[src/rtl/load_store_unit_pkg.sv]
// Shared types and lane helpers for the load/store unit.
package lsu_pkg;

  typedef enum logic [1:0] {
    IDLE   = 2'd0,
    ACCESS = 2'd1,
    WAIT   = 2'd2,
    WB     = 2'd3
  } lsu_state_t;

  localparam logic [3:0] BYTEEN_ALL = 4'b1111;

  function automatic logic [3:0] lane_onehot(input logic [1:0] lane);
    case (lane)
      2'd0:    return 4'b0001;
      2'd1:    return 4'b0010;
      2'd2:    return 4'b0100;
      2'd3:    return 4'b1000;
      default: return 4'b0000;
    endcase
  endfunction

  function automatic logic [7:0] lane_byte(input logic [31:0] word, input logic [1:0] lane);
    case (lane)
      2'd0:    return word[7:0];
      2'd1:    return word[15:8];
      2'd2:    return word[23:16];
      2'd3:    return word[31:24];
      default: return 8'h00;
    endcase
  endfunction

  // ARMv4 unaligned word load: rotate right by whole bytes.
  function automatic logic [31:0] rotr_bytes(input logic [31:0] word, input logic [1:0] lane);
    case (lane)
      2'd0:    return word;
      2'd1:    return {word[7:0], word[31:8]};
      2'd2:    return {word[15:0], word[31:16]};
      2'd3:    return {word[23:0], word[31:24]};
      default: return 32'h0000_0000;
    endcase
  endfunction

endpackage

[src/rtl/load_store_unit_if.sv]
// Datapath/memory bundle of the load/store unit; slave = the unit, master = its environment.
interface load_store_unit_if #(
  parameter int MEM_AW = 11
);
  logic              req_valid;
  logic              req_ready;
  logic              req_is_load;
  logic              req_byte;
  logic [31:0]       req_addr;
  logic [31:0]       req_str_data;
  logic [3:0]        req_rd;
  logic              busy;
  logic [31:0]       w_data_ldr;
  logic [3:0]        w_addr_ldr;
  logic              w_en_ldr;
  logic              align_fault;
  logic [MEM_AW-1:0] mem_addr;
  logic [31:0]       mem_wdata;
  logic [3:0]        mem_byteen;
  logic              mem_wren;
  logic [31:0]       mem_rdata;

  modport slave (
    input  req_valid, req_is_load, req_byte, req_addr, req_str_data, req_rd, mem_rdata,
    output req_ready, busy, w_data_ldr, w_addr_ldr, w_en_ldr, align_fault,
           mem_addr, mem_wdata, mem_byteen, mem_wren
  );

  modport master (
    output req_valid, req_is_load, req_byte, req_addr, req_str_data, req_rd, mem_rdata,
    input  req_ready, busy, w_data_ldr, w_addr_ldr, w_en_ldr, align_fault,
           mem_addr, mem_wdata, mem_byteen, mem_wren
  );
endinterface

[src/rtl/load_store_unit_byte_format.sv]
// Combinational lane steering: store byte enables/replicated data and load result formatting.
module lsu_byte_format
  import lsu_pkg::*;
(
  input  logic        byte_i,
  input  logic [1:0]  lane_i,
  input  logic [31:0] st_data_i,
  input  logic [31:0] rdata_i,
  output logic [3:0]  byteen_o,
  output logic [31:0] wdata_o,
  output logic [31:0] ld_data_o
);

  // Byte accesses use a single lane; word accesses ignore or rotate by the low address bits.
  always_comb begin
    byteen_o  = BYTEEN_ALL;
    wdata_o   = st_data_i;
    ld_data_o = rdata_i;
    if (byte_i) begin
      byteen_o  = lane_onehot(lane_i);
      wdata_o   = {4{st_data_i[7:0]}};
      ld_data_o = {24'h00_0000, lane_byte(rdata_i, lane_i)};
    end else begin
      byteen_o  = BYTEEN_ALL;
      wdata_o   = st_data_i;
      ld_data_o = rotr_bytes(rdata_i, lane_i);
    end
  end

endmodule

[src/rtl/load_store_unit.sv]
// Load/store unit: one outstanding access on a synchronous data RAM; loads are written back to the regfile.
// Optional build macro LSU_ALIGN_CHECK_EN: misaligned word requests raise align_fault instead of accessing RAM.
module load_store_unit
  import lsu_pkg::*;
#(
  parameter int MEM_AW  = 11,
  parameter int MEM_LAT = 1
) (
  input logic              clk,
  input logic              rst,
  load_store_unit_if.slave bus
);

  localparam logic [2:0] LAT_INIT = 3'(MEM_LAT);

  lsu_state_t        state_q, state_d;
  logic [2:0]        cnt_q, cnt_d;
  logic [1:0]        lane_q, lane_d;
  logic [3:0]        rd_q, rd_d;
  logic              is_load_q, is_load_d;
  logic              byte_q, byte_d;
  logic              ready_q, ready_d;
  logic              busy_q, busy_d;
  logic [MEM_AW-1:0] maddr_q, maddr_d;
  logic [31:0]       mwdata_q, mwdata_d;
  logic [3:0]        byteen_q, byteen_d;
  logic              wren_q, wren_d;
  logic [31:0]       ldr_data_q, ldr_data_d;
  logic [3:0]        ldr_addr_q, ldr_addr_d;
  logic              ldr_en_q, ldr_en_d;
  logic              fault_q, fault_d;

  logic              misalign_s;
  logic              fmt_byte_s;
  logic [1:0]        fmt_lane_s;
  logic [3:0]        fmt_byteen_s;
  logic [31:0]       fmt_wdata_s;
  logic [31:0]       fmt_ld_s;

`ifdef LSU_ALIGN_CHECK_EN
  assign misalign_s = !bus.req_byte && (bus.req_addr[1:0] != 2'b00);
`else
  assign misalign_s = 1'b0;
`endif

  // Stores are formatted from the live request at accept; loads from the latched request.
  assign fmt_byte_s = (state_q == IDLE) ? bus.req_byte      : byte_q;
  assign fmt_lane_s = (state_q == IDLE) ? bus.req_addr[1:0] : lane_q;

  lsu_byte_format u_fmt (
    .byte_i    (fmt_byte_s),
    .lane_i    (fmt_lane_s),
    .st_data_i (bus.req_str_data),
    .rdata_i   (bus.mem_rdata),
    .byteen_o  (fmt_byteen_s),
    .wdata_o   (fmt_wdata_s),
    .ld_data_o (fmt_ld_s)
  );

  // State register.
  always_ff @(posedge clk or posedge rst) begin
    if (rst) begin
      state_q <= IDLE;
    end else begin
      state_q <= state_d;
    end
  end

  // Next-state logic; the WAIT exit is the cycle the RAM data is valid.
  always_comb begin
    state_d = state_q;
    case (state_q)
      IDLE: begin
        if (bus.req_valid) state_d = ACCESS;
        else               state_d = IDLE;
      end
      ACCESS: begin
        if (fault_q || !is_load_q) state_d = IDLE;
        else                       state_d = WAIT;
      end
      WAIT: begin
        if (cnt_q == 3'd1) state_d = WB;
        else               state_d = WAIT;
      end
      WB:      state_d = IDLE;
      default: state_d = IDLE;
    endcase
  end

  // Next values of the request latches, wait counter and registered outputs.
  always_comb begin
    cnt_d      = cnt_q;
    lane_d     = lane_q;
    rd_d       = rd_q;
    is_load_d  = is_load_q;
    byte_d     = byte_q;
    maddr_d    = maddr_q;
    mwdata_d   = mwdata_q;
    byteen_d   = 4'b0000;
    wren_d     = 1'b0;
    fault_d    = 1'b0;
    ldr_data_d = ldr_data_q;
    ldr_addr_d = ldr_addr_q;
    ldr_en_d   = 1'b0;
    ready_d    = (state_d == IDLE);
    busy_d     = (state_d != IDLE);
    case (state_q)
      IDLE: begin
        if (bus.req_valid) begin
          lane_d    = bus.req_addr[1:0];
          rd_d      = bus.req_rd;
          is_load_d = bus.req_is_load;
          byte_d    = bus.req_byte;
          maddr_d   = bus.req_addr[MEM_AW+1:2];
          if (misalign_s) begin
            fault_d = 1'b1;
          end else if (!bus.req_is_load) begin
            wren_d   = 1'b1;
            byteen_d = fmt_byteen_s;
            mwdata_d = fmt_wdata_s;
          end else begin
            wren_d = 1'b0;
          end
        end else begin
          lane_d = lane_q;
        end
      end
      ACCESS: cnt_d = LAT_INIT;
      WAIT: begin
        cnt_d = cnt_q - 3'd1;
        if (cnt_q == 3'd1) begin
          ldr_data_d = fmt_ld_s;
          ldr_addr_d = rd_q;
          ldr_en_d   = 1'b1;
        end else begin
          ldr_en_d = 1'b0;
        end
      end
      WB:      cnt_d = 3'd0;
      default: cnt_d = 3'd0;
    endcase
  end

  // Request latches and output registers; reset clears mem_wren without waiting for a clock.
  always_ff @(posedge clk or posedge rst) begin
    if (rst) begin
      cnt_q      <= 3'd0;
      lane_q     <= 2'd0;
      rd_q       <= 4'd0;
      is_load_q  <= 1'b0;
      byte_q     <= 1'b0;
      ready_q    <= 1'b1;
      busy_q     <= 1'b0;
      maddr_q    <= '0;
      mwdata_q   <= 32'h0000_0000;
      byteen_q   <= 4'b0000;
      wren_q     <= 1'b0;
      ldr_data_q <= 32'h0000_0000;
      ldr_addr_q <= 4'd0;
      ldr_en_q   <= 1'b0;
      fault_q    <= 1'b0;
    end else begin
      cnt_q      <= cnt_d;
      lane_q     <= lane_d;
      rd_q       <= rd_d;
      is_load_q  <= is_load_d;
      byte_q     <= byte_d;
      ready_q    <= ready_d;
      busy_q     <= busy_d;
      maddr_q    <= maddr_d;
      mwdata_q   <= mwdata_d;
      byteen_q   <= byteen_d;
      wren_q     <= wren_d;
      ldr_data_q <= ldr_data_d;
      ldr_addr_q <= ldr_addr_d;
      ldr_en_q   <= ldr_en_d;
      fault_q    <= fault_d;
    end
  end

  assign bus.req_ready   = ready_q;
  assign bus.busy        = busy_q;
  assign bus.mem_addr    = maddr_q;
  assign bus.mem_wdata   = mwdata_q;
  assign bus.mem_byteen  = byteen_q;
  assign bus.mem_wren    = wren_q;
  assign bus.w_data_ldr  = ldr_data_q;
  assign bus.w_addr_ldr  = ldr_addr_q;
  assign bus.w_en_ldr    = ldr_en_q;
  assign bus.align_fault = fault_q;

endmodule
[src/flat_wrapper.sv]
// flat-port wrapper written by rule: the top's interface ports become plain ports
module load_store_unit_flat import lsu_pkg::*;
#(
  parameter int MEM_AW  = 11,
  parameter int MEM_LAT = 1
)
  (clk, rst, bus_req_valid, bus_req_is_load, bus_req_byte, bus_req_addr, bus_req_str_data, bus_req_rd, bus_mem_rdata, bus_req_ready, bus_busy, bus_w_data_ldr, bus_w_addr_ldr, bus_w_en_ldr, bus_align_fault, bus_mem_addr, bus_mem_wdata, bus_mem_byteen, bus_mem_wren);
  load_store_unit_if #(.MEM_AW(MEM_AW)) bus_i ();
  input logic clk;
  input logic rst;
  input wire logic [$bits(bus_i.req_valid)-1:0] bus_req_valid;
  input wire logic [$bits(bus_i.req_is_load)-1:0] bus_req_is_load;
  input wire logic [$bits(bus_i.req_byte)-1:0] bus_req_byte;
  input wire logic [$bits(bus_i.req_addr)-1:0] bus_req_addr;
  input wire logic [$bits(bus_i.req_str_data)-1:0] bus_req_str_data;
  input wire logic [$bits(bus_i.req_rd)-1:0] bus_req_rd;
  input wire logic [$bits(bus_i.mem_rdata)-1:0] bus_mem_rdata;
  output wire logic [$bits(bus_i.req_ready)-1:0] bus_req_ready;
  output wire logic [$bits(bus_i.busy)-1:0] bus_busy;
  output wire logic [$bits(bus_i.w_data_ldr)-1:0] bus_w_data_ldr;
  output wire logic [$bits(bus_i.w_addr_ldr)-1:0] bus_w_addr_ldr;
  output wire logic [$bits(bus_i.w_en_ldr)-1:0] bus_w_en_ldr;
  output wire logic [$bits(bus_i.align_fault)-1:0] bus_align_fault;
  output wire logic [$bits(bus_i.mem_addr)-1:0] bus_mem_addr;
  output wire logic [$bits(bus_i.mem_wdata)-1:0] bus_mem_wdata;
  output wire logic [$bits(bus_i.mem_byteen)-1:0] bus_mem_byteen;
  output wire logic [$bits(bus_i.mem_wren)-1:0] bus_mem_wren;
  assign bus_i.req_valid = bus_req_valid;
  assign bus_i.req_is_load = bus_req_is_load;
  assign bus_i.req_byte = bus_req_byte;
  assign bus_i.req_addr = bus_req_addr;
  assign bus_i.req_str_data = bus_req_str_data;
  assign bus_i.req_rd = bus_req_rd;
  assign bus_i.mem_rdata = bus_mem_rdata;
  assign bus_req_ready = bus_i.req_ready;
  assign bus_busy = bus_i.busy;
  assign bus_w_data_ldr = bus_i.w_data_ldr;
  assign bus_w_addr_ldr = bus_i.w_addr_ldr;
  assign bus_w_en_ldr = bus_i.w_en_ldr;
  assign bus_align_fault = bus_i.align_fault;
  assign bus_mem_addr = bus_i.mem_addr;
  assign bus_mem_wdata = bus_i.mem_wdata;
  assign bus_mem_byteen = bus_i.mem_byteen;
  assign bus_mem_wren = bus_i.mem_wren;
  load_store_unit #(.MEM_AW(MEM_AW), .MEM_LAT(MEM_LAT)) u_core (.clk(clk), .rst(rst), .bus(bus_i));
endmodule
[config.mk]
export PLATFORM = ihp-sg13g2
export DESIGN_NAME = load_store_unit_flat
export DESIGN_NICKNAME = d
export VERILOG_FILES = /design/src/rtl/load_store_unit_pkg.sv /design/src/rtl/load_store_unit_if.sv /design/src/rtl/load_store_unit_byte_format.sv /design/src/rtl/load_store_unit.sv /design/src/flat_wrapper.sv
export SDC_FILE = /design/constraint.sdc
export NUM_CORES = 1
export LEC_CHECK = 0
export ABC_AREA = 1
export ABC_CLOCK_PERIOD_IN_PS = 2600
export BUFFER_PORTS_ARGS = -buffer_cell sg13g2_buf_1
export CELL_PAD_IN_SITES_DETAIL_PLACEMENT = 1
export CELL_PAD_IN_SITES_GLOBAL_PLACEMENT = 1
export CORE_ASPECT_RATIO = 0.9
export CORE_MARGIN = 20
export CORE_UTILIZATION = 40
export DETAILED_ROUTE_END_ITERATION = 8
export HOLD_SLACK_MARGIN = 0.15
export PLACE_DENSITY = 0.94
export SKIP_LAST_GASP = 1
export SYNTH_ARGS = -nofsm -noshare
export SYNTH_HDL_FRONTEND = slang
export SYNTH_SLANG_ARGS = --single-unit
[constraint.sdc]
create_clock -name clk -period 2.6 [get_ports clk]
set_input_delay 0 -clock clk [delete_from_list [all_inputs] [get_ports clk]]
set_output_delay 0 -clock clk [all_outputs]
set_load 0.05 [all_outputs]
# Word level (Yosys, flattened, before mapping)
# Index checks and enable logic that the tools add are counted.
# word_totals
reg_bits	100
latchBits	0
mem_bits_rw	0
rom_bits	0
inputBits	105
output_inout_bits	88
wordCells	53
n_memories	0
# classes
add_sub_neg	1
mul	0
div	0
order_cmp	0
eq_ne	7
shifts	0
n_mux	21
n_bitwise	1
n_reduce_logical	8
# op_table
op	count
$pmux 32 s4	1
$mux 32	2
$pmux 8 s4	1
$mux 4	4
$pmux 4 s4	1
$pmux 3 s3	1
$eq 2x2->1 const B	4
$mux 1	8
$pmux 2 s4	1
$logic_not 2->1	3
$eq 2x1->1 const B	2
$mux 2	2
$reduce_and 2->1	2
$eq 3x1->1 const B	1
$reduce_and 3->1	1
$reduce_bool 3->1	1
$sub 3x1->3 const B	1
$reduce_bool 2->1	1
$not 1->1	1

# Longest topological paths before layout
# Gate-level depths: netlist of the first run.
# logic_depth
word_depth	8
ltp_mapped	13
mapped_depth_nobuf	10

# By module
# A second synthesis of the first run with hierarchy kept.
# hier_totals
hier_cells	759
area_unflattened_um2	10430.5
# modules_own_cells
mod	instances	cells_each	area_per_inst_um2	seq_area_each_um2
load_store_unit	1	438	7602.3	4898.9
lsu_byte_format	1	321	2828.2	0.0

# Worst setup path before layout of the first run
# Ideal clock, no wire load.
# synth_path
kind	register -> register
from	reg u_core.state_q[0]
to	reg u_core.ldr_data_q[18] (netlist: u_core.bus.w_data_ldr[18])
setup_time_ps	118
t_arrival_ps	954
t_required_ps	2482
setup_slack_ps	1529
stages_incl_launch_ff	13
path_buffers	3
period_less_slack_ps	1071
path_cell_list	dfrbpq_1 -> buf_8 -> nor2_2 -> nor2b_2 -> nor2_2 -> nand2_2 -> buf_8 -> buf_16 -> nor2b_1 -> nor2_1 -> nand2_2 -> nand2_2 -> nand2_1
# synth_via
elab_chain_len	5
word_cells_on_any_way	11
cone_classes	eq/ne (4); mux (4); reduce/logical (3)
# synth_rtl
item	line_no	rtl
start: declaration	load_store_unit.sv:16	lsu_state_t state_q, state_d;
start signal: assignment	load_store_unit.sv:65	state_q <= state_d;
$logic_not 2->1	load_store_unit.sv:47, load_store_unit.sv:48	
$mux 2	load_store_unit.sv:48	assign fmt_lane_s = (state_q == IDLE) ? bus.req_addr[1:0] : lane_q;
$eq 2x2->1 (tied with other cells)	load_store_unit_pkg.sv:35	case (lane)
$pmux 32 s4	load_store_unit_pkg.sv:35	
$mux 32	load_store_unit_byte_format.sv:19	if (byte_i) begin
end signal: assignment	load_store_unit.sv:174	ldr_data_q <= ldr_data_d;
end: declaration	load_store_unit.sv:28	logic [31:0] ldr_data_q, ldr_data_d;
# Several ways; a longest one is shown, not always the timed one.
# A chain may end at the register's enable or synchronous reset.

# Worst setup path after layout of the first run
# layout_path
from	reg u_core.state_q[0]
to	reg u_core.ldr_data_q[19] (netlist: u_core.bus.w_data_ldr[19])
# The elaborated chain is that of the path after synthesis.

==> qor.yml, run 1 <==
final.setup.tns_ns: 0
max_cap_violations: 0
worstPathMaxFanout: 8
timing.rr.start: "u_core.state_q[0]$_DFF_PP0_"
arrival_ns: 2.57
ant_nets: 0
maximum_number_of_pins_on_one_net_before_global_route_repair: 17
initial_core_utilization: 0.414
worstHoldPathCells: 4
worst_setup_path_end_kind: "flip-flop"
reg2regPathDepth: 14
post_synth_main_area_contributors: "dfrbpq_1, nand2_1, nor2_1"
reg2reg_setup_slack_ns: 0.21
clock_root_buffer: "buf_8"
finalHoldViolations: 0
postSynth.topFlopCell: "dfrbpq_1"
clk_pin_slew_ns: 0.03
tapcell.inserted: 0
via_count: 6296
timing.critical_path.required_ns: 2.78
grt_first_pass_wirelength_um: 52600
worst_hold_path_type: "in2reg"
seq_power_share: 0.362
grt_antenna_before_repair: 0
fin_crit_sh: 0.918
hpwlAfterDp_um: 20200
path_cells: "nor2_2, buf_8, nand2_1, nand2_2, nand2_2, buf_1, buf_1, nor2_1, nor2_1, dlygate4sd3_1, nand2_2, dlygate4sd3_1, nand2_2, nand2_1"
rel_slew_slack: 0.886
place_worst_setup_slack_ns: 0.942
floorplan.rows: 38
detail_route.wirelength_um: 35600
drtPass1Iterations: 4
clockBufferDepth: 2
n_fill_cell: 1638
timing_worst_slew_pin_value_ns: 0.285
clkPwrFrac: 0.162
power_leakage_nw: 579
failed_checks: "max-fanout violations"
power.total_mw: 8.93
die_h_um: 188
cts_tree: "built"
critPathMostFrequentCell: "nand2_2"
h_tree_depth: 4
layout.nets: 1122
cts-buffers-inserted: 17
finalCoreUtilization: 0.601
critPathLaunch: "u_core.state_q[0]$_DFF_PP0_"
timing.final.setup_violations: 0
yosysTopAreaCellShare: 0.501
drv_fanout: 1
synth.yosys.seq_area_share: 0.501
rr_endpoint: "u_core.bus.w_data_ldr[19]$_DFFE_PP0P_"
synth_common_cells: "nand2_1, nor2_1, dfrbpq_1"
synth_fp_nets: 756
final_area_um2: 14200
track_usage: 0.121
p_int_mw: 5.50
vias_in_the_first_global_route: 6454
detailed_place.area_um2: 10900
dp_cells: 847
route.metal3.wl_um: 13700
detail_route.wl_per_cell_um: 34.7
area_growth_pct: 45.3
gp_congestion: 0.539
post_synth_num_cell_types: 25
final.hold.worst_slack_ns: 0.190
initial_drc_count: 475
insertion_delay_ns: 0.30
timing.critical_path.slowest_stage_cell: "dlygate4sd3_1"
cpPeakStageDelay_ns: 0.40
power_switching_mw: 3.43
clock-skew-final_ns: 0.00534
combPwrFrac: 0.476
finish.cell_count_without_fillers: 1027
cts_sinks: 100
syn_area_per_cell_um2: 15.0
synth_area_leader_cell: "dfrbpq_1"
worst_setup_start_kind: "flip-flop"
setup_repair_after_global_routing_missed_its_margin: "false"
finalMaxSlewViolations: 0
drc: 0
netlist_instances: 651
design.portCount: 193
post_route_cells_drive_above_1_share: 0.0964
timing.final.ws_setup_ns: 0.212
metal4_wirelength_um: 1920
period_minus_slack_ns: 2.39
portBuffers: 172
antenna-diode-count: 0
routed_via_density: 6.13
metal2_length_um: 19900
critical_path_class: "reg2reg"
maxClockFrequency_mhz: 419
grt_overflow_total: 0
worstHoldEndpoint: "u_core.lane_q[1]$_DFFE_PP0P_"
status: "finished with violations"
p_per_area_nw_per_um2: 628
design.core.area_um2: 23600
yosysWarningCount: 1
min-delay-start: "bus_req_valid"
number_of_storage_elements_in_the_synthesis_netlist: 100
post_synth_instance_area_um2: 9790
vdd_drop_max_uv: 20100
p_sw_frac: 0.384
floorplan.die.width_um: 205
yosysMostFrequentCell: "nand2_1"
fp.dieArea_um2: 38600
==> registers in the layout, summed over array words and instances, names as in the netlist <==
| register | cells |
|---|---|
| u_core.bus.busy | 1 |
| u_core.bus.mem_addr | 11 |
| u_core.bus.mem_byteen | 4 |
| u_core.bus.mem_wdata | 32 |
| u_core.bus.mem_wren | 1 |
| u_core.bus.req_ready | 1 |
| u_core.bus.w_addr_ldr | 4 |
| u_core.bus.w_data_ldr | 32 |
| u_core.bus.w_en_ldr | 1 |
| u_core.byte_q | 1 |
| u_core.cnt_q | 3 |
| u_core.is_load_q | 1 |
| u_core.lane_q | 2 |
| u_core.rd_q | 4 |
| u_core.state_q | 2 |
==> per-layer routing <==
| layer | GRT usage | up-vias | share of wire |
|---|---|---|---|
| Metal1 | - | 2826 | - |
| Metal2 | 0.341 | 3169 | 0.56 |
| Metal3 | 0.160 | 297 | 0.39 |
| Metal4 | 0.00522 | 4 | 0.054 |
| Metal5 | 0 | - | 0.00017 |
==> power by group through the flow <==
| stage | clock network [mW] | registers (mW) | logic, mW |
|---|---|---|---|
| floorplan | 0 | 4.06 | 1.63 |
| global placement | 0 | 3.17 | 3.07 |
| detailed placement | 0 | 3.20 | 3.14 |
| CTS | 1.43 | 3.19 | 3.94 |
| global route | 1.51 | 3.27 | 4.53 |
| finish | 1.45 | 3.23 | 4.25 |
==> cell type report <==
class	instances	area [um2]	share of cell area
Tie cell	1	7.26	0.000510
Timing Repair Buffer	377	4100	0.289
Multi-Input combinational cell	445	3970	0.279
Sequential cell	100	4900	0.345
Inverter	75	426	0.0300
Clock buffer	17	749	0.0527
Clock inverter	12	65.3	0.00459
==> kinds of logic after synthesis <==
| family | share of synthesized area |
|---|---|
| AO/OA/AOI/OAI | 0.0574 |
| buffers and inverters | 0.0938 |
| flip-flops | 0.501 |
| multiplexers | 0.0408 |
| other | 0.000741 |
| AND/OR/NAND/NOR | 0.307 |
==> critical path, delay by kind of cell (launching register included) <==
family / cells / cell delay (ns)
buffers and inverters: 5 / 1.29
AND/OR/NAND/NOR: 9 / 0.69
flip-flops: 1 / 0.27
==> timing repair <==
action,in CTS,in global routing
hold buffers,149,0
endpoints found under the hold margin,90,0
setup buffers,0,2
endpoints found under the setup margin,0,8
resized for setup,0,1
==> placed cells by master (no fill, tap or decap) <==
master / netlist / routed
buf_8: 7 / 2
buf_16: 2 / 16
a21oi_1: 17 / 17
buf_1: 8 / 227
dlygate4sd3_1: 0 / 149
nand2_1: 134 / 133
dfrbpq_1: 100 / 100
nor2b_1: 14 / 14
nor2b_2: 11 / 11
nand2b_1: 1 / 1
o21ai_1: 15 / 15
nor4_1: 1 / 1
a22oi_1: 25 / 25
nor2_1: 129 / 129
inv_4: 2 / 2
nor2_2: 27 / 27
nand4_1: 2 / 2
nand3_1: 9 / 9
mux2_1: 22 / 22
nand2_2: 36 / 37
tielo: 1 / 1
nor3_1: 2 / 2
inv_2: 4 / 4
inv_1: 69 / 81
==> how the worst max path moves through the flow <==
stage / end / slack (ns) / depth (start not counted)
after floorplan: u_core.bus.busy$_DFF_PP0_ / 0.67 / 1
after detailed placement: u_core.bus.w_data_ldr[14]$_DFFE_PP0P_ / 0.94 / 9
final: u_core.bus.w_data_ldr[19]$_DFFE_PP0P_ / 0.21 / 14
after global placement: u_core.bus.w_data_ldr[14]$_DFFE_PP0P_ / 1.01 / 9
after CTS: u_core.bus.mem_wdata[28]$_DFFE_PP0P_ / 0.25 / 10
after global routing: u_core.bus.w_data_ldr[31]$_DFFE_PP0P_ / 0.09 / 14
Note: power is estimated with default switching activity, not from simulation.
==> inputs of run 2 (changes only) <==
--- a/config.mk
+++ b/config.mk
@@ -19,4 +19,5 @@
 export SKIP_LAST_GASP = 1
 export SYNTH_ARGS = -nofsm -noshare
 export SYNTH_HDL_FRONTEND = slang
+export SYNTH_HIERARCHICAL = 1
 export SYNTH_SLANG_ARGS = --single-unit
==> run 2 against run 1 <==
The flow still finishes with violations (max-fanout violations). Design area rose by 1.7%. First-iteration DRC count grew 42%. Sequential cell count unchanged. Routed wire length fell by 1.6%. Clock power shrank 3%. Worst setup slack got worse by 0.16 ns. Critical endpoint is now u_core/bus.w_data_ldr[3]$_DFFE_PP0P_. Highest routed layer unchanged.
==> qor.yml, run 2 <==
design.portCount: 193  # unchanged
arrival_ns: 2.73  # +0.16 ns
synth_common_cells: "nand2_1, nand3_1, dfrbpq_1"
detail_route.wirelength_um: 35000  # -1.6%
combPwrFrac: 0.495  # +0.019
design.core.area_um2: 25000  # +5.9%
vias_in_the_first_global_route: 6973  # +8.0%
p_per_area_nw_per_um2: 627  # -0.19%
antenna-diode-count: 0  # unchanged
rr_endpoint: "u_core/bus.w_data_ldr[3]$_DFFE_PP0P_"
cts-buffers-inserted: 17  # unchanged
tapcell.inserted: 0  # unchanged
number_of_storage_elements_in_the_synthesis_netlist: 100  # unchanged
clock-skew-final_ns: 0.00946  # +0.00413 ns
clk_pin_slew_ns: 0.03  # about the same
period_minus_slack_ns: 2.55  # +0.160 ns
power_leakage_nw: 637  # +10%
cts_sinks: 100  # unchanged
cp_top_family: "buffers and inverters"
detail_route.wl_per_cell_um: 31.7  # -8.6%
yosysMostFrequentCell: "nand2_1"
layout.cells.most_common_list: "buf_1, nand2_1, dlygate4sd3_1"
maximum_number_of_pins_on_one_net_before_global_route_repair: 17  # unchanged
postSynth.topFlopCell: "dfrbpq_1"
clkPwrFrac: 0.155  # -0.007
via_count: 6787  # +7.8%
insertion_delay_ns: 0.30  # about the same
max_cap_violations: 0  # unchanged
timing.critical_path.slowest_stage_cell: "dlygate4sd3_1"
drc: 0  # unchanged
timing.rr.start: "u_core/state_q[0]$_DFF_PP0_"
timing.final.setup_violations: 0  # unchanged
synth_fp_nets: 864  # +14%
post_synth_num_cell_types: 21  # -16%
critical_path_class: "reg2reg"
power_switching_mw: 3.61  # +5.2%
synth_area_leader_cell: "dfrbpq_1"
area_growth_pct: 38.6
grt_overflow_total: 0  # unchanged
worst_setup_path_end_kind: "flip-flop"
drv_fanout: 1  # unchanged
hpwlAfterDp_um: 22500  # +11%
critical_path.n_buffers_inverters: 3  # -2
finalMaxSlewViolations: 0  # unchanged
fp.dieArea_um2: 40600  # +5.2%
cpPeakStageDelay_ns: 0.46  # +0.06 ns
setup_repair_after_global_routing_missed_its_margin: "false"
post_synth_main_area_contributors: "dfrbpq_1, nand2_1, nand3_1"
cts_tree: "built"
final_common_cell: "buf_1"
gp_congestion: 0.521  # -3.5%
floorplan.rows: 39  # +2.6%
ant_nets: 0  # unchanged
final.setup.tns_ns: 0  # unchanged
drtPass1Iterations: 5  # +1
worstPathMaxFanout: 8  # unchanged
timing_worst_slew_pin_value_ns: 0.461  # +0.176 ns
clockBufferDepth: 2  # unchanged
finalCoreUtilization: 0.577  # -0.0240
top_signal_layer_used: "Metal5"
status: "finished with violations"
layout.nets: 1200  # +7.0%
rel_slew_slack: 0.816  # -0.0703
track_usage: 0.115  # -0.00621
route.metal3.wl_um: 13400  # -2.2%
finalHoldViolations: 0  # unchanged
p_sw_frac: 0.398  # +0.0138
worst_setup_start_kind: "flip-flop"
reg2regPathDepth: 11  # -3
fin_crit_sh: 0.980  # +0.0615
grt_first_pass_wirelength_um: 52500  # -0.30%
initial_drc_count: 674  # +42%
vdd_drop_max_uv: 7370  # -63%
syn_area_per_cell_um2: 13.7  # -8.6%
failed_checks: "max-fanout violations"
h_tree_depth: 4  # unchanged
yosysTopAreaCellShare: 0.470  # -0.0308
post_route_cells_drive_above_1_share: 0.0643  # -0.0321
p_int_mw: 5.45  # -0.78%
clock_root_buffer: "buf_8"
path_cells: "nor2_2, nor2_1, a21oi_2, buf_1, nor2_1, a21oi_1, dlygate4sd3_1, nand2_1, dlygate4sd3_1, nand3_1, nand2_1"
worst_hold_path_type: "in2async"
metal4_wirelength_um: 3660  # +90%
synth.yosys.seq_area_share: 0.470  # -0.0308
reg2reg_setup_slack_ns: 0.05  # -0.16 ns
timing.critical_path.required_ns: 2.79  # about the same
netlist_instances: 759  # +17%
initial_core_utilization: 0.416  # +0.00250
seq_power_share: 0.350  # -0.012
routed_via_density: 6.14  # +0.19%
yosysWarningCount: 5  # +4
post_synth_instance_area_um2: 10400  # +6.6%
postCtsSetupBuffers: 0  # unchanged
die_h_um: 193  # +2.5%
floorplan.die.width_um: 210  # +2.6%
metal2_length_um: 17800  # -11%
portBuffers: 172  # unchanged
n_fill_cell: 1793  # +9.5%
grt_antenna_before_repair: 0  # unchanged
maxClockFrequency_mhz: 392  # -6.3%
-- run 2: cell types whose count changed after synthesis, sizes merged, moves of 30 or more --
cell	before	now
buf	30	64
nand2	170	254
nand3	9	109
nand4	2	32
nor2	156	37
o21ai	15	46
-- run 2: cell families after synthesis --
group | share of synthesized area
and+or+nand+nor | 0.377
AOI/OAI and AO/OA | 0.0622
buffers and inverters | 0.0903
other | 0.000696
DFF | 0.470
-- run 2: worst min-delay path: stages --
cell	delay, ns
buf_1	0.06
inv_1	0.13
buf_1	0.14
-- run 2: layer usage --
metal | vias up | track usage
Metal3 | 393 | 0.153
Metal5 | - | 0
Metal2 | 3159 | 0.306
Metal1 | 3217 | -
Metal4 | 18 | 0.0249
-- run 2: what timing repair did --
item                       4_1_cts  5_1_grt
hold endpoints to repair        78        0
resized for setup                0        5
hold buffers                   115        0
setup endpoints to repair        0       10
-- run 2: power by group through the flow --
| stage | combinational, mW | sequential [mW] | clock, mW |
|---|---|---|---|
| after floorplan | 2.01 | 3.97 | 0 |
| after global placement | 3.62 | 3.15 | 0 |
| after detailed placement | 3.73 | 3.18 | 0 |
| after CTS | 4.26 | 3.17 | 1.43 |
| after global routing | 4.83 | 3.22 | 1.49 |
| final | 4.49 | 3.17 | 1.41 |
-- run 2: worst max path at each step --
stage,from,end,slack [ns],cells after the start
6_report,u_core/state_q[0]$_DFF_PP0_,u_core/bus.w_data_ldr[3]$_DFFE_PP0P_,0.05,11
5_1_grt,u_core/state_q[0]$_DFF_PP0_,u_core/bus.w_data_ldr[9]$_DFFE_PP0P_,0.006,15
4_1_cts,u_core/state_q[0]$_DFF_PP0_,u_core/bus.w_data_ldr[2]$_DFFE_PP0P_,0.12,11
3_5_place_dp,u_core/state_q[0]$_DFF_PP0_,u_core/bus.w_data_ldr[12]$_DFFE_PP0P_,0.69,13
3_3_place_gp,u_core/state_q[0]$_DFF_PP0_,u_core/bus.w_data_ldr[20]$_DFFE_PP0P_,0.71,13
2_1_floorplan,rst,u_core/bus.busy$_DFF_PP0_,0.67,1
-- run 2: area by class of cell --
type	count	area [um2]	area share
sequential	100	4900	0.339
inverter	58	328	0.0227
timing repair buffer	381	3810	0.264
clock buffer	17	749	0.0518
tie	1	7.26	0.000502
multi-input combinational	536	4600	0.318
clock inverter	12	65.3	0.00452
-- run 2: through the flow --
stage | instances | area (um2) | total power, mW | worst slack, ns | hold WS [ns]
after floorplan | 759 | 10400 | 5.98 | 0.670 | 0.110
after global placement | 961 | 11800 | 6.78 | 0.713 | 0.168
after detailed placement | 961 | 11800 | 6.90 | 0.686 | 0.175
after CTS | 1105 | 14400 | 8.86 | 0.116 | 0.151
after global routing | 1105 | 14500 | 9.54 | 0.00615 | 0.162
final | 1105 | 14500 | 9.06 | 0.0519 | 0.144
==> inputs of run 3 (changes only) <==
--- a/config.mk
+++ b/config.mk
@@ -8,14 +8,12 @@
 export ABC_AREA = 1
 export ABC_CLOCK_PERIOD_IN_PS = 2600
 export BUFFER_PORTS_ARGS = -buffer_cell sg13g2_buf_1
-export CELL_PAD_IN_SITES_DETAIL_PLACEMENT = 1
-export CELL_PAD_IN_SITES_GLOBAL_PLACEMENT = 1
 export CORE_ASPECT_RATIO = 0.9
 export CORE_MARGIN = 20
 export CORE_UTILIZATION = 40
 export DETAILED_ROUTE_END_ITERATION = 8
 export HOLD_SLACK_MARGIN = 0.15
-export PLACE_DENSITY = 0.94
+export PLACE_DENSITY = 0.77
 export SKIP_LAST_GASP = 1
 export SYNTH_ARGS = -nofsm -noshare
 export SYNTH_HDL_FRONTEND = slang
==> run 3 against run 2 <==
The run still ends with max-fanout violations unresolved. Clock power about the same. Register-to-register slack better by 0.06 ns. Via count down 2.9%. Sequential cell count unchanged. Die area unchanged. Clock-buffer cell count unchanged. Maximum frequency up 2.4%. Utilization up 0.81 points. Non-clock buffer count up 12. Worst setup slack better by 0.060 ns. Largest power group unchanged.
==> qor.yml, run 3 (synthesized netlist as in run 2, its figures left out) <==
worst_hold_path_type: "in2reg"
timing_worst_slew_pin_value_ns: 0.454  # -0.00723 ns
finalMaxSlewViolations: 0  # unchanged
initial_drc_count: 526  # -22%
n_fill_cell: 1328  # -26%
power_leakage_nw: 763  # +20%
drtPass1Iterations: 5  # unchanged
gp_congestion: 0.531  # +2.0%
timing.final.setup_violations: 0  # unchanged
max_cap_violations: 0  # unchanged
critical_path.n_buffers_inverters: 6  # +3
maxClockFrequency_mhz: 402  # +2.4%
failed_checks: "max-fanout violations"
via_count: 6590  # -2.9%
maximum_number_of_pins_on_one_net_before_global_route_repair: 17  # unchanged
drc: 0  # unchanged
final_area_um2: 14700  # +1.4%
tapcell.inserted: 0  # unchanged
worstPathMaxFanout: 8  # unchanged
hpwlAfterDp_um: 20400  # -9.1%
area_growth_pct: 40.6
min-delay-start: "bus_mem_rdata[21]"
final.hold.worst_slack_ns: 0.177  # +0.0322 ns
track_usage: 0.0958  # -0.0193
status: "finished with violations"
fin_crit_sh: 0.957  # -0.0231
cts_sinks: 100  # unchanged
rel_slew_slack: 0.819  # +0.00289
insertion_delay_ns: 0.30  # about the same
timing.rr.start: "u_core/state_q[0]$_DFF_PP0_"
routed_via_density: 5.90  # -3.9%
ant_nets: 0  # unchanged
period_minus_slack_ns: 2.49  # -0.0600 ns
initial_core_utilization: 0.416  # unchanged
detail_route.wirelength_um: 29400  # -16%
vdd_drop_max_uv: 8020  # +8.9%
timing.critical_path.slowest_stage_cell: "dlygate4sd3_1"
portBuffers: 172  # unchanged
area_of_all_sequential_standard_cells_um2: 4900  # unchanged
critPathLaunch: "u_core/state_q[0]$_DFF_PP0_"
vias_in_the_first_global_route: 6486  # -7.0%
worst_setup_start_kind: "flip-flop"
detail_route.wl_per_cell_um: 26.3  # -17%
floorplan.rows: 39  # unchanged
arrival_ns: 2.67  # -0.06 ns
cts_tree: "built"
total_area_of_multi_input_combinational_cells_um2: 4590  # -0.12%
cp_top_family: "buffers and inverters"
layout.cells.most_common_list: "buf_1, nand2_1, dlygate4sd3_1"
critical_path_class: "reg2reg"
finalHoldViolations: 0  # unchanged
layout.nets: 1212  # +1.0%
reg2reg_setup_slack_ns: 0.11  # +0.06 ns
cts-buffers-inserted: 17  # unchanged
rr_endpoint: "u_core/bus.w_data_ldr[26]$_DFFE_PP0P_"
final_common_cell: "buf_1"
grt_first_pass_wirelength_um: 44100  # -16%
floorplan.die.width_um: 210  # unchanged
post_route_cells_drive_above_1_share: 0.0662  # +0.00200
detailed_place.area_um2: 11700  # about the same
worstHoldEndpoint: "u_core/bus.w_data_ldr[29]$_DFFE_PP0P_"
grt_antenna_before_repair: 0  # unchanged
clock_root_buffer: "buf_8"
reg2regPathDepth: 15  # +4
clockBufferDepth: 2  # unchanged
path_cells: "nor2_2, nor2_1, a21oi_1, buf_2, buf_1, buf_1, buf_2, nand3_1, nand2_1, dlygate4sd3_1, nor2_1, dlygate4sd3_1, nor2b_2, nand3_1, nand2_1"
setup_repair_after_global_routing_missed_its_margin: "true"
cpPeakStageDelay_ns: 0.40  # -0.06 ns
fp.dieArea_um2: 40600  # unchanged
worst_setup_path_end_kind: "flip-flop"
p_per_area_nw_per_um2: 612  # -2.4%
design.core.area_um2: 25000  # unchanged
die_h_um: 193  # unchanged
clock-skew-final_ns: 0.00304  # -0.00642 ns
timing.critical_path.required_ns: 2.78  # about the same
antenna-diode-count: 0  # unchanged
drv_fanout: 1  # unchanged
h_tree_depth: 4  # unchanged
clk_pin_slew_ns: 0.03  # about the same
grt_overflow_total: 0  # unchanged
design.portCount: 193  # unchanged
worstHoldPathCells: 7
## run 3: metal layers
| metal | GRT usage | wire length (um) |
|---|---|---|
| Metal5 | 0 | 89 |
| Metal4 | 0.0174 | 2670 |
| Metal3 | 0.145 | 12500 |
| Metal2 | 0.235 | 14100 |
## run 3: final cells by class
class / instances / share of cell area
Sequential cell: 100 / 0.334
Multi-Input combinational cell: 536 / 0.313
Timing Repair Buffer: 393 / 0.274
Clock buffer: 17 / 0.0511
Inverter: 58 / 0.0224
Clock inverter: 12 / 0.00445
Tie cell: 1 / 0.000495
## run 3: worst max path at each step
stage	cells past startpoint	slack, ns	endpoint
floorplan	1	0.67	u_core/bus.busy$_DFF_PP0_
global placement	13	0.74	u_core/bus.w_data_ldr[27]$_DFFE_PP0P_
detailed placement	13	0.69	u_core/bus.w_data_ldr[27]$_DFFE_PP0P_
CTS	15	0.02	u_core/bus.w_data_ldr[11]$_DFFE_PP0P_
global route	15	-0.03	u_core/bus.w_data_ldr[26]$_DFFE_PP0P_
finish	15	0.11	u_core/bus.w_data_ldr[26]$_DFFE_PP0P_
## run 3: what timing repair did
| action | 4_1_cts | 5_1_grt |
|---|---|---|
| endpoints found under the setup margin | 0 | 8 |
| setup buffers | 0 | 2 |
| hold endpoints to repair | 81 | 0 |
| resized for setup | 0 | 8 |
| hold buffers | 126 | 0 |
## run 3: stage by stage
step	TNS, ns	total power [mW]	worst slack [ns]	instances	util
2_1_floorplan	0	5.98	0.670	759	-
3_3_place_gp	0	6.75	0.742	960	0.469
3_5_place_dp	0	6.82	0.692	960	0.469
4_1_cts	0	8.84	0.0243	1115	0.583
5_1_grt	-0.0552	9.46	-0.0313	1117	0.585
6_report	0	8.97	0.112	1117	0.585
## run 3: power by group
group          total, mW  switching [mW]  internal (mW)
Combinational       4.42            2.75           1.66
Sequential          3.15           0.200           2.95
Clock               1.41           0.470          0.935
Total               8.97            3.42           5.55
## run 3: worst min-delay path, stage by stage
cell and delay, ns:
buf_1 0.10, nand3_1 0.06, nand2_1 0.06, nor2_1 0.08
nor2b_2 0.04, nand3_1 0.05, nand2_1 0.05
